**src/rtl/seg7_pkg.sv**
```systemverilog
// seg7_pkg: segment pattern table, blank code and scan-decoder FSM states.
package seg7_pkg;
  localparam logic [6:0] BLANK = 7'h7F;
  localparam logic [6:0] PATTERNS [16] = '{
    7'h40, 7'h79, 7'h24, 7'h30, 7'h19, 7'h12, 7'h02, 7'h78,
    7'h00, 7'h10, 7'h08, 7'h03, 7'h46, 7'h21, 7'h06, 7'h0E
  };
  typedef enum logic {COLLECT, PRESENT} state_e;
endpackage

```
**src/rtl/seg7_pattern_decode.sv**
```systemverilog
// seg7_pattern_decode: maps an active-low segment pattern to its hex nibble, flagging unknown patterns.
module seg7_pattern_decode
  import seg7_pkg::*;
(
  input  logic [6:0] seg_i,
  output logic [3:0] nib_o,
  output logic       err_o
);
  always_comb begin
    nib_o = '0;
    err_o = 1'b1;
    for (int k = 0; k < 16; k++)
      if (seg_i == PATTERNS[k]) begin
        nib_o = 4'(k);
        err_o = 1'b0;
      end
  end
endmodule

```
**src/rtl/seg7_scan_decoder.sv**
```systemverilog
// seg7_scan_decoder: debounces a multiplexed 7-segment scan, assembles 4 digits into a word
// and presents it with a valid/ready handshake.
module seg7_scan_decoder
  import seg7_pkg::*;
#(
  parameter int unsigned STABLE_CYCLES = 4
) (
  input  logic        CLOCK_50,
  input  logic        reset,
  input  logic [6:0]  SEG,
  input  logic [3:0]  DIG,
  input  logic        out_ready,
  output logic [15:0] VALUE,
  output logic [3:0]  ERR,
  output logic        out_valid,
  output logic [3:0]  LEDR
);
  state_e      state_q;
  logic [10:0] hist_q;
  logic [7:0]  cnt_q, cnt_d;
  logic [3:0]  mask_q, slot_err_q, err_q;
  logic [15:0] slot_q, value_q;
  logic        valid_q;
  logic [3:0]  nib;
  logic        nib_err, stable, cap;
  seg7_pattern_decode u_dec (.seg_i(SEG), .nib_o(nib), .err_o(nib_err));
  always_comb begin
    stable = ({DIG, SEG} == hist_q) && $onehot(DIG);
    cnt_d  = !stable ? '0 : (cnt_q == 8'hFF ? cnt_q : cnt_q + 8'd1);
    cap    = stable && (cnt_q == 8'(STABLE_CYCLES - 2));
  end
  // Captures only happen while collecting; a full mask hands the word over on the next edge.
  always_ff @(posedge CLOCK_50) begin
    if (reset) begin
      state_q    <= COLLECT;
      hist_q     <= '0;
      cnt_q      <= '0;
      mask_q     <= '0;
      slot_q     <= '0;
      slot_err_q <= '0;
      value_q    <= '0;
      err_q      <= '0;
      valid_q    <= 1'b0;
    end else begin
      hist_q <= {DIG, SEG};
      cnt_q  <= cnt_d;
      if (state_q == COLLECT) begin
        if (mask_q == 4'hF) begin
          state_q <= PRESENT;
          value_q <= slot_q;
          err_q   <= slot_err_q;
          valid_q <= 1'b1;
        end else if (cap) begin
          for (int i = 0; i < 4; i++)
            if (DIG[i]) begin
              slot_q[4*i +: 4] <= nib;
              slot_err_q[i]    <= nib_err;
            end
          mask_q <= mask_q | DIG;
        end
      end else if (out_ready) begin
        state_q <= COLLECT;
        mask_q  <= '0;
        valid_q <= 1'b0;
      end
    end
  end
  assign VALUE     = value_q;
  assign ERR       = err_q;
  assign out_valid = valid_q;
  assign LEDR      = mask_q;
endmodule

```
**config.mk**
```make
export PLATFORM = asap7
export DESIGN_NAME = seg7_scan_decoder
export DESIGN_NICKNAME = d
export VERILOG_FILES = /design/src/rtl/seg7_pkg.sv /design/src/rtl/seg7_pattern_decode.sv /design/src/rtl/seg7_scan_decoder.sv
export SDC_FILE = /design/constraint.sdc
export NUM_CORES = 1
export LEC_CHECK = 0
export ABC_AREA = 1
export BUFFER_PORTS_ARGS = -buffer_cell BUFx4_ASAP7_75t_R
export CAP_MARGIN = 20
export CORE_MARGIN = 2
export CORE_UTILIZATION = 59
export CORNER = BC
export DETAILED_ROUTE_END_ITERATION = 8
export PLACE_DENSITY_LB_ADDON = 0.3
export SLEW_MARGIN = 20
export SYNTH_ARGS = -nofsm -noshare
export SYNTH_HDL_FRONTEND = slang
export SYNTH_SLANG_ARGS = --single-unit
```
**constraint.sdc**
```tcl
# times in ps, capacitances in fF
create_clock -name CLOCK_50 -period 230 [get_ports CLOCK_50]
set_input_delay 46 -clock CLOCK_50 [delete_from_list [all_inputs] [get_ports CLOCK_50]]
set_output_delay 46 -clock CLOCK_50 [all_outputs]
set_load 5 [all_outputs]
```
# Word level (Yosys, flattened, before mapping)
# Index checks and enable logic that the tools add are counted.
[totals]
regBits = 65
in_bits = 14
wordCells = 99
[op_classes]
addsub = 4
eq_ne = 22
muxes = 41
n_bitwise = 4
reduce_logical = 13
[ops]
columns = ["op", "count"]
rows = [
  ["$mux W4", 12],
  ["$eq A7 B7 Y1 const B", 4],
  ["$mux W1", 23],
  ["$eq A7 B5 Y1 const B", 3],
  ["$eq A7 B6 Y1 const B", 3],
  ["$reduce_and A4 Y1", 4],
  ["$eq A7 B2 Y1 const B", 2],
  ["$eq A7 B4 Y1 const B", 2],
  ["$mux W3", 4],
  ["$eq A11 B11 Y1", 1],
  ["$add A8 B1 Y8 const B", 1],
  ["$eq A8 B2 Y1 const B", 1],
  ["$eq A8 B8 Y1 const B", 1],
  ["$eq A7 B3 Y1 const B", 1],
  ["$logic_not A7 Y1", 1],
  ["$add A1 B1 Y2", 2],
  ["$eq A4 B4 Y1 const B", 1],
  ["$mux W2", 2],
  ["$ne A2 B2 Y1 const B", 2],
  ["$or A4 B4 Y4", 1],
  ["$reduce_and A2 Y1", 2],
  ["$reduce_bool A2 Y1", 2],
  ["$add A2 B2 Y3", 1],
  ["$eq A3 B1 Y1 const B", 1],
  ["other kinds (4)", 7],
]

# Longest topological paths before layout
# Gate-level depths: netlist of the first run.
[depth]
ltp_word = 17
mapped_depth = 12
mapped_depth_nobuf = 11

# Cells and area by module
# A second synthesis of the first run with hierarchy kept.
[hier_totals]
hier_cells = 468
hier_area_um2 = 61.105
[by_module_without_submodules]
columns = ["mod", "instances", "cells_each", "area_per_inst_um2"]
rows = [
  ["seg7_scan_decoder", 1, 389, 51.919],
  ["seg7_pattern_decode", 1, 79, 9.185],
]

# Least setup slack after synthesis of the first run
# OpenSTA, ideal clock, no wires.
[synth_path]
kind = "input to register"
from = "input DIG[3]"
to = "register slot_err_q[0]"
arrival_time_ps = 182.2
required_time_ps = 214.6
setup_slack_ps = 32.4
cell_stages = 11
path_buffers = 2
cell_sequence = "BUFx3 -> NOR2x2 -> NAND2x1 -> NAND2x1 -> NAND2x1 -> NAND2x1 -> NOR2x2 -> NAND3x1 -> BUFx6f -> OAI21x1 -> NOR2x2"
[synth_via]
elab_chain_len = 6
word_cells_on_any_way = 7
classes_between = "2 x add/sub; 2 x eq/ne; 3 x reduce/logical"
[synth_lines]
columns = ["element", "line_no", "source"]
rows = [
  ["from (decl)", "seg7_scan_decoder.sv:11", "input logic [3:0] DIG,"],
  ["$add A1 B1 Y2 (not written as such)", "seg7_scan_decoder.sv:28", "stable = ({DIG, SEG} == hist_q) && $onehot(DIG);"],
  ["$add A2 B2 Y3 (not written as such)", "seg7_scan_decoder.sv:28", ""],
  ["$eq A3 B1 Y1", "seg7_scan_decoder.sv:28", ""],
  ["$logic_and A1 B1 Y1 (*)", "seg7_scan_decoder.sv:28", ""],
  ["$logic_and A1 B1 Y1 (*)", "seg7_scan_decoder.sv:30", "cap = stable && (cnt_q == 8'(STABLE_CYCLES - 2));"],
  ["$reduce_and A4 Y1 (no line) (*)", "-", ""],
  ["to (signal, indexed assignment)", "seg7_scan_decoder.sv:57", "slot_err_q[i] <= nib_err;"],
  ["to (decl)", "seg7_scan_decoder.sv:21", "logic [3:0] mask_q, slot_err_q, err_q;"],
]
# Mark *: on every way between the ends. The rest lies on a longest branch, timed or not.
# A chain may end at the register's enable or synchronous reset.

# Worst setup path in the final report of the first run
[layout_path]
from = "register cnt_q[2]"
to = "register cnt_q[2]"
[layout_via]
elab_chain_len = 1
word_cells_on_any_way = 2
classes_between = "1 x add/sub; 1 x eq/ne"
[layout_lines]
columns = ["element", "line_no", "source"]
rows = [
  ["from (decl)", "seg7_scan_decoder.sv:20", "logic [7:0] cnt_q, cnt_d;"],
  ["from (signal assigned)", "seg7_scan_decoder.sv:46", "cnt_q <= cnt_d;"],
  ["$add A8 B1 Y8 / $eq A8 B8 Y1 (equally long branches)", "seg7_scan_decoder.sv:29", "cnt_d = !stable ? '0 : (cnt_q == 8'hFF ? cnt_q : cnt_q + 8'd1);"],
]
# Parallel ways exist; a longest one is shown, timed or not.

==> results.txt, run 1 <==
----------------------------------------------------
[Yosys]
  Post-synth top area cell ... DFFHQNx1
  Area share of and/or/nand/nor cells after synthesis ... 34.05%
  Proportion of netlist area held by the largest area contributor ... 37.74%
  #FFs+latches synth ... 65
  Complex-gate fraction of the synthesized area ... 18.23%
  Parity-gate share of the synthesized area counting xor and xnor cells ... 0.9579%
  Area contributors post-synth ... DFFHQNx1 38%, NOR2x1 8.0%, AOI21x1 7.0%
  Number of nets produced by synthesis ... 399
  Dominant combinational cell family by area after synthesis ... simple AND/OR/NAND/NOR gates
  Adder-cell area share of the yosys netlist ... 0%
  Number of distinct standard cells referenced by the synthesized netlist ... 28
  Seq/Total Area, Yosys ... 37.74%
  Cell count after synthesis ... 385
  Total of warnings raised by yosys ... 1
  Post-synthesis instance area ... 50.23 um2
  Mean area per synthesized cell ... 0.1305 um2

[Timing]
  Tightest hold margin ... 20.40 ps
  Total Neg Setup Slack ... 0 ps
  Maximum clock skew at final layout ... 3.836 ps
  Fin crit share ... 81.05%
  Highest Clock Rate ... 5.364 GHz
  Setup slack after layout ... 43.58 ps
  Pins Over Slew Limit ... 0
  Hold Vio Cnt, Final ... 0
  Shortest period the worst path allows ... 186.4 ps
  # setup viols final ... 0
  RSZ-0062 raised after global routing ... false
  Worst-Margin Slew ... 64.12 ps
  Max-Slew Margin vs Limit ... 79.96%

[Power]
  Switching power ... 201.9 uW
  Clock share of power ... 39.3%
  Power per unit of standard cell area ... 14580 nW/um2
  Internal Pwr Total ... 626.7 uW
  Worst-case vdd ir drop ... 5.241 mV
  Final total power ... 828.7 uW
  Part of the total power dissipated in sequential elements ... 51.6%
  Combinational share of power ... 9.1%
  Leak Pwr ... 37.08 nW
  Share of total power consumed by net switching ... 24.37%

[Clock network]
  Master cell of the clock root buffer ... BUFx2
  TritonCTS clock tree ... done
  Hold-fix buffers at CTS ... 0
  Total clock buffers created by CTS ... 9
  Buffers inserted during post-CTS setup optimization ... 0
  Number of resized instances in the post-cts repair step ... 0
  Clock latency on the worst-skew pair ... 46 ps
  Total number of H-tree levels ... 3
  CTS clock-pin slew for the worst setup and hold paths ... 23 ps
  Clk sink count ... 65
  Clock Tree Buf Depth ... 2

[Critical path]
  Worst-path maximum fanout ... 5
  Kind of critical path ... flip-flop to flip-flop
  Cell count of the worst reg-to-reg path ... 8
  Setup slack, reg-to-reg ... 44 ps
  Capturing element type of the critical path ... flip-flop
  CP arrival ... 226 ps
  Data required, critical path ... 270 ps
  Setup crit start kind ... flip-flop
  Crit Reg-Reg Startpoint ... cnt_q[2]
  Capture instance of the worst register-to-register path ... cnt_q[2]

[Global routing]
  Remaining Overflow, GRT ... 0
  First-pass GRT wire length ... 1271 um
  Number of global-route vias before repair ... 2784
  Largest net degree at the start of global routing ... 21
  Overall track demand over capacity in global routing ... 5.453%

[Routing]
  Vias per inst ... 5.810
  Amount of wire on M3 after detailed routing ... 367 um
  Avg WL per Cell ... 1.516 um
  Routed length on M2 ... 309 um
  First DRT Iteration DRCs ... 76
  Via count ... 2870
  M4 layer wire length in the routed design ... 46 um
  Number of routed nets with antenna violations ... 0
  Total wirelength of the detailed-routed design ... 749 um
  Final routed DRC violation total ... 0
  Iteration count of the initial detailed-routing pass ... 3

[Floorplanning]
  Number of ports placed on the die boundary ... 39
  Area of the core ... 81.31 um2
  Initial Util ... 61.77%
  Total Die Area ... 174.9 um2
  Site Rows ... 33
  Height of the die ... 13.23 um
  Chip Width ... 13.23 um

[Placement]
  Post-placement cell count ... 479
  HPWL Detailed ... 609.8 um
  IO buf count ... 38
  Area post-placement ... 55.08 um2
  Post-place setup slack ... 14.83 ps
  Final weighted congestion of routability-driven global placement ... 0.5462

[Final layout]
  P&R area growth vs syn ... 13.15%
  Number of nets in the final layout ... 438
  Area of all placed cells without fillers ... 56.83 um2
  N_diodes ... 0
  Ratio of cells with drive above 1 in the final layout ... 29.67%
  Share of the core filled with cells in the final layout ... 69.89%
  Final non-filler cell total ... 494

[Hold path]
  Worst Hold Depth ... 3
  Sink of the worst hold path ... hist_q[7]
  Tightest Hold Check Type ... primary input to flip-flop
  Launch instance of the worst min-delay path ... DIG[0]

[Job]
  Max-cap violations ... 0

[Outcome]
  Status ... finished, final reports clean

----------------------------------------------------
==> layout by cell type (no fill, tap or decap) <==
master | synthesis | final
OR2x2 | 1 | 1
AOI21x1 | 30 | 30
BUFx6f | 8 | 5
NOR3x1 | 3 | 3
BUFx24 | 0 | 1
OA21x2 | 2 | 2
BUFx4f | 1 | 3
BUFx2 | 9 | 10
AND4x1 | 4 | 4
AND2x4 | 16 | 16
NOR2x1 | 46 | 46
BUFx3 | 1 | 4
NOR2x2 | 21 | 21
XOR2x2 | 3 | 3
AND2x2 | 16 | 16
INVx2 | 3 | 3
AOI22x1 | 2 | 2
AO21x1 | 23 | 23
NAND3x1 | 8 | 8
BUFx4 | 0 | 38
AOI211x1 | 2 | 2
DFFHQNx1 | 65 | 65
INVx3 | 2 | 2
INVx1 | 50 | 50
OR3x1 | 1 | 1
NAND2x2 | 1 | 1
OR4x1 | 2 | 2
OAI21x1 | 24 | 24
NAND2x1 | 33 | 33
BUFx12 | 0 | 1
AND3x1 | 8 | 8
==> final cells by class <==
type,instances,area [um2]
multi-input cells,246,26.74
fillers,427,24.48
flip-flops and latches,65,18.95
repair buffers,47,4.957
inverters,55,2.508
well taps,66,1.925
clock buffers,15,1.750
==> per-layer routing <==
metal  GRT usage (%)  vias up  part of all wire [%]
M1                 -     1280                     -
M2             12.13     1470                    41
M3             10.80       91                    49
M4             1.804       29                   6.1
M5             1.847        0                   3.3
M6                 0        0                     0
M7                 0        -                     0
==> power groups by stage <==
stage | logic, mW | registers, mW | clock network (mW)
floorplan | 0.0648 | 0.445 | 0
global placement | 0.0753 | 0.445 | 0
detailed placement | 0.0757 | 0.445 | 0
CTS | 0.0760 | 0.428 | 0.328
global route | 0.0792 | 0.428 | 0.342
finish | 0.0755 | 0.428 | 0.326
==> critical path: stages, from the launching register on <==
cell	delay [ps]
DFFHQNx1	47
INVx1	16
AND3x1	20
NAND3x1	15
NOR2x1	21
AOI21x1	20
INVx1	13
NAND2x1	9
AND3x1	18
==> synth_stat cells, drive strengths merged <==
| cell type | number |
|---|---|
| AND2 | 32 |
| AND3 | 8 |
| AND4 | 4 |
| AO21 | 23 |
| AOI21 | 30 |
| AOI211 | 2 |
| AOI22 | 2 |
| BUF | 19 |
| DFFHQN | 65 |
| INV | 55 |
| NAND2 | 34 |
| NAND3 | 8 |
| NOR2 | 67 |
| NOR3 | 3 |
| OA21 | 2 |
| OAI21 | 24 |
| OR2 | 1 |
| OR3 | 1 |
| OR4 | 2 |
| XOR2 | 3 |
==> how the worst max path moves through the flow <==
stage          slack, ps       endpoint  cells after the start  startpoint
2_1_floorplan         32  slot_err_q[0]                     11      DIG[3]
3_3_place_gp          15      slot_q[4]                     11      SEG[3]
3_5_place_dp          15      slot_q[8]                     11      SEG[3]
4_1_cts               44       cnt_q[2]                      8    cnt_q[2]
5_1_grt               35       cnt_q[2]                      8    cnt_q[2]
6_report              44       cnt_q[2]                      8    cnt_q[2]
==> kinds of logic after synthesis <==
family                 Yosys count
AND/OR/NAND/NOR                160
AO/OA/AOI/OAI                   83
buffers and inverters           74
flip-flops                      65
XOR/XNOR                         3
==> sequential cells by signal (all words and copies together), names as in the netlist <==
signal	count
out_valid	1
ERR	4
hist_q	11
VALUE	16
slot_q	16
cnt_q	8
LEDR	4
state_q	1
slot_err_q	4
Note: power is estimated with default switching activity, not from simulation.
==> inputs of run 2 (changes only) <==
Clock period 230 ps to 190 ps, I/O delays scaled along.
==> results.txt, run 2 (same netlist as run 1, synthesis figures left out) <==
----------------------------------------------------
[Final layout]
  Most common library cell in the layout ignoring fill and taps ... DFFHQNx1
  Ratio of cells with drive above 1 in the final layout ... 35.29%
  Highest-count cells in the layout ignoring fill and taps ... 65 x DFFHQNx1, 46 x INVx1, 46 x NOR2x1
  Area of all placed cells without fillers ... 59.22 um2
  P&R area growth vs syn ... 17.91%
  Number of nets in the final layout ... 468
  N_diodes ... 0

[Critical path]
  Worst-path maximum fanout ... 11
  Capturing element type of the critical path ... flip-flop
  CP arrival ... 221 ps
  Most numerous cell on the critical path ... NOR2x2
  Setup crit start kind ... flip-flop
  Worst-path cell chain ... INVx2 -> AND4x1 -> OR2x2 -> NOR2x2 -> NAND3x1 -> BUFx6f -> OAI21x1 -> NOR2x2
  Critical-path cell with the highest stage delay ... DFFHQNx1
  Max stage delay on crit path ... 47 ps
  Data required, critical path ... 227 ps
  Kind of critical path ... flip-flop to flip-flop

[Placement]
  Final weighted congestion of routability-driven global placement ... 0.5439
  Area post-placement ... 57.50 um2
  HPWL Detailed ... 614.4 um
  IO buf count ... 38

[Clock network]
  Hold-fix buffers at CTS ... 0
  Master cell of the clock root buffer ... BUFx2
  Total number of H-tree levels ... 3
  Clk sink count ... 65
  Clock Tree Buf Depth ... 2
  CTS clock-pin slew for the worst setup and hold paths ... 24 ps
  Total clock buffers created by CTS ... 9
  Clock latency on the worst-skew pair ... 46 ps
  TritonCTS clock tree ... done

[Global routing]
  First-pass GRT wire length ... 1316 um
  Global-route track usage on M3 ... 11.24%
  Largest net degree at the start of global routing ... 21
  Busiest layer in global routing ... M2
  Number of global-route vias before repair ... 2947
  Overall track demand over capacity in global routing ... 5.557%
  Remaining Overflow, GRT ... 0
  M4 Resource Use GR ... 1.604%
  M2 global-route usage ... 12.62%

[Power]
  Worst-case vdd ir drop ... 5.107 mV
  Combinational share of power ... 11.5%
  Final total power ... 925.0 uW
  Part of the total power dissipated in sequential elements ... 56.0%
  Switching power ... 258.6 uW
  Share of total power consumed by net switching ... 27.95%
  Clock share of power ... 32.5%
  Leak Pwr ... 39.54 nW
  Internal Pwr Total ... 666.4 uW
  Power per unit of standard cell area ... 15620 nW/um2

[Timing]
  Worst-Margin Slew ... 46.33 ps
  Hold Vio Cnt, Final ... 0
  Shortest period the worst path allows ... 184.6 ps
  Maximum clock skew at final layout ... 3.678 ps
  Fin crit share ... 97.14%
  Max-Slew Margin vs Limit ... 85.52%
  Highest Clock Rate ... 5.418 GHz
  Tightest hold margin ... 11.99 ps
  RSZ-0062 raised after global routing ... true
  Pins Over Slew Limit ... 0
  # setup viols final ... 0

[Routing]
  Vias per inst ... 5.891
  Via count ... 3093
  Avg WL per Cell ... 1.455 um
  Total wirelength of the detailed-routed design ... 764 um
  Final routed DRC violation total ... 0
  Number of routed nets with antenna violations ... 0
  First DRT Iteration DRCs ... 54
  Iteration count of the initial detailed-routing pass ... 2

[Hold path]
  Tightest Hold Check Type ... primary input to flip-flop

[Floorplanning]
  Number of ports placed on the die boundary ... 39
  Total Die Area ... 174.9 um2
  Height of the die ... 13.23 um
  Area of the core ... 81.31 um2
  Chip Width ... 13.23 um
  Site Rows ... 33
  Initial Util ... 61.77%

[Outcome]
  Status ... finished, final reports clean

[Job]
  Max-cap violations ... 0

----------------------------------------------------
==> run 2: cell count changes in the layout (fill, tap and decap cells not counted) <==
cell    change
BUFx6f      +3
BUFx4f      -1
BUFx12      -1
INVx1       -4
BUFx24      -1
INVx2       +4
BUFx3      +27
INVx3       +3
INVx5       +1
==> run 2: layout make-up <==
| cell class | instances | area, um2 |
|---|---|---|
| flip-flops and latches | 65 | 18.95 |
| multi-input cells | 246 | 26.74 |
| fillers | 432 | 22.09 |
| inverters | 55 | 2.566 |
| clock inverters | 4 | 0.3208 |
| repair buffers | 77 | 7.757 |
| clock buffers | 12 | 0.9623 |
| well taps | 66 | 1.925 |
==> run 2: final timing paths <==
check                     to  cells past startpoint  startpoint  slack (ps)
setup reg to reg  slot_q[13]                      8     LEDR[3]           5
hold reg to reg     VALUE[3]                      1   slot_q[3]          32
setup / recovery  slot_q[13]                      8     LEDR[3]           5
hold / removal     hist_q[7]                      3      DIG[0]          12
==> run 2: what timing repair did <==
action,CTS,global route
gates resized for setup,0,0
endpoints found under the setup margin,0,14
setup buffers,0,5
endpoints found under the hold margin,0,0
==> run 2: power groups by stage <==
stage | Combinational, mW | Clock, mW | Sequential (mW)
5_1_grt | 0.111 | 0.322 | 0.519
4_1_cts | 0.107 | 0.303 | 0.518
3_3_place_gp | 0.106 | 0 | 0.539
6_report | 0.106 | 0.301 | 0.518
3_5_place_dp | 0.107 | 0 | 0.539
2_1_floorplan | 0.0785 | 0 | 0.538
==> run 2: worst max-delay path: cells and delay by family, from the launching register on <==
| kind | cells | cell delay (ps) |
|---|---|---|
| simple gates | 5 | 85 |
| flops | 1 | 47 |
| buf+inv | 2 | 29 |
| compound gates | 1 | 12 |
==> run 2: stage by stage <==
stage | TNS, ps | setup slack, ps | std cells | utilization [%]
CTS | 0 | 5.508 | 520 | 72.30
detailed placement | -248.0 | -13.06 | 504 | 70.72
global route | -3.987 | -1.188 | 525 | 72.83
floorplan | 0 | 0.4127 | 385 | -
global placement | -222.6 | -12.20 | 504 | 70.72
finish | 0 | 5.432 | 525 | 72.83
==> run 2: per-layer routing <==
| metal | share of wire (%) | vias up | wire (um) |
|---|---|---|---|
| M1 | - | 1341 | - |
| M3 | 50 | 77 | 379 |
| M2 | 43 | 1643 | 332 |
| M5 | 2.6 | 0 | 20 |
| M4 | 4.1 | 32 | 31 |
| M7 | 0 | - | 0 |
| M6 | 0 | 0 | 0 |
==> inputs of run 3 (changes only) <==
Settings changed: BUFFER_PORTS_ARGS -buffer_cell BUFx4_ASAP7_75t_R to -buffer_cell BUFx2_ASAP7_75t_R, RECOVER_POWER from default to 100, REMOVE_ABC_BUFFERS from default to 1.
==> results.txt, run 3 (same netlist as run 1, synthesis figures left out) <==
----------------------------------------------------
[Routing]
  Total wirelength of the detailed-routed design ... 780 um
  Final routed DRC violation total ... 0
  Iteration count of the initial detailed-routing pass ... 3
  Number of routed nets with antenna violations ... 0
  Vias per inst ... 5.883
  First DRT Iteration DRCs ... 66
  Avg WL per Cell ... 1.491 um
  Via count ... 3077

[Floorplanning]
  Total Die Area ... 174.9 um2
  Height of the die ... 13.23 um
  Area of the core ... 81.31 um2
  Chip Width ... 13.23 um
  Site Rows ... 33
  Initial Util ... 61.77%
  Number of ports placed on the die boundary ... 39

[Placement]
  Post-place setup slack ... -15.62 ps
  HPWL Detailed ... 620.9 um
  Post-placement cell count ... 504
  Final weighted congestion of routability-driven global placement ... 0.5416
  Area post-placement ... 56.34 um2
  IO buf count ... 38

[Critical path]
  Worst-path maximum fanout ... 11
  Kind of critical path ... flip-flop to flip-flop
  Capturing element type of the critical path ... flip-flop
  Setup crit start kind ... flip-flop
  Data required, critical path ... 226 ps
  CP arrival ... 224 ps

[Final layout]
  Multi-input gate area ... 26.74 um2
  N_diodes ... 0
  Sequential cell area in the final layout ... 18.95 um2
  Ratio of cells with drive above 1 in the final layout ... 33.48%
  P&R area growth vs syn ... 15.53%
  Share of the core filled with cells in the final layout ... 71.36%
  # fillers ... 439
  Number of nets in the final layout ... 466
  Final non-filler cell total ... 523
  Area of all placed cells without fillers ... 58.03 um2
  Highest-count cells in the layout ignoring fill and taps ... 65 x DFFHQNx1, 53 x INVx1, 53 x BUFx2
  Most common library cell in the layout ignoring fill and taps ... DFFHQNx1

[Timing]
  Highest Clock Rate ... 5.317 GHz
  Max-Slew Margin vs Limit ... 71.63%
  Worst-Margin Slew ... 90.80 ps
  Maximum clock skew at final layout ... 4.944 ps
  Setup slack after layout ... 1.917 ps
  Hold Vio Cnt, Final ... 0
  Total Neg Setup Slack ... 0 ps
  Shortest period the worst path allows ... 188.1 ps
  Fin crit share ... 98.99%
  Tightest hold margin ... 17.09 ps
  # setup viols final ... 0
  Pins Over Slew Limit ... 0
  RSZ-0062 raised after global routing ... true

[Power]
  Worst-case vdd ir drop ... 5.941 mV
  Power per unit of standard cell area ... 17000 nW/um2
  Final total power ... 986.7 uW
  Leak Pwr ... 37.78 nW

[Global routing]
  Overall track demand over capacity in global routing ... 5.532%
  First-pass GRT wire length ... 1316 um
  Number of global-route vias before repair ... 2988
  Remaining Overflow, GRT ... 0
  Largest net degree at the start of global routing ... 22

[Hold path]
  Tightest Hold Check Type ... primary input to flip-flop

[Clock network]
  Total clock buffers created by CTS ... 9
  Hold-fix buffers at CTS ... 0
  CTS clock-pin slew for the worst setup and hold paths ... 26 ps
  Total number of H-tree levels ... 3
  Clock Tree Buf Depth ... 2
  TritonCTS clock tree ... done
  Clock latency on the worst-skew pair ... 46 ps
  Clk sink count ... 65
  Master cell of the clock root buffer ... BUFx2

[Outcome]
  Status ... finished, final reports clean

[Job]
  Max-cap violations ... 0

----------------------------------------------------
[run 3: final timing paths]
| check | end | start | slack [ps] | cells after the start |
|---|---|---|---|---|
| min | hist_q[7] | DIG[0] | 17 | 4 |
| max | slot_q[10] | LEDR[1] | 2 | 8 |
| min reg2reg | VALUE[3] | slot_q[3] | 33 | 1 |
| max reg2reg | slot_q[10] | LEDR[1] | 2 | 8 |
[run 3: area by class of cell]
cell class              count  area share [%]
flip-flops and latches     65           32.66
well taps                  66           3.317
clock buffers              13           2.337
clock inverters             3          0.4271
repair buffers             75           10.95
inverters                  55           4.221
multi-input cells         246           46.08
[run 3: repair_timing]
action	in CTS	in global routing
resized for setup	0	2
setup buffers	0	1
endpoints found under the setup margin	0	20
[run 3: report_power, final]
part / switching (mW) / total, mW / internal, mW
clock network: 0.198 / 0.366 / 0.169
logic: 0.0618 / 0.102 / 0.0405
registers: 0.00349 / 0.518 / 0.515
[run 3: worst max-delay path, cell delays in order (launching register included)]
cell and delay [ps]:
DFFHQNx1 45, INVx1 12, AND4x1 27, OR2x2 19
NOR2x2 13, NAND3x1 18, BUFx6f 19, OAI21x1 12
NOR2x2 8
[run 3: layer usage]
layer	up-vias	wire, um	global-route usage [%]
M7	-	0	0
M6	0	0	0
M5	0	21	1.687
M4	30	41	1.938
M3	78	386	11.51
M2	1632	331	11.70
M1	1337	-	-
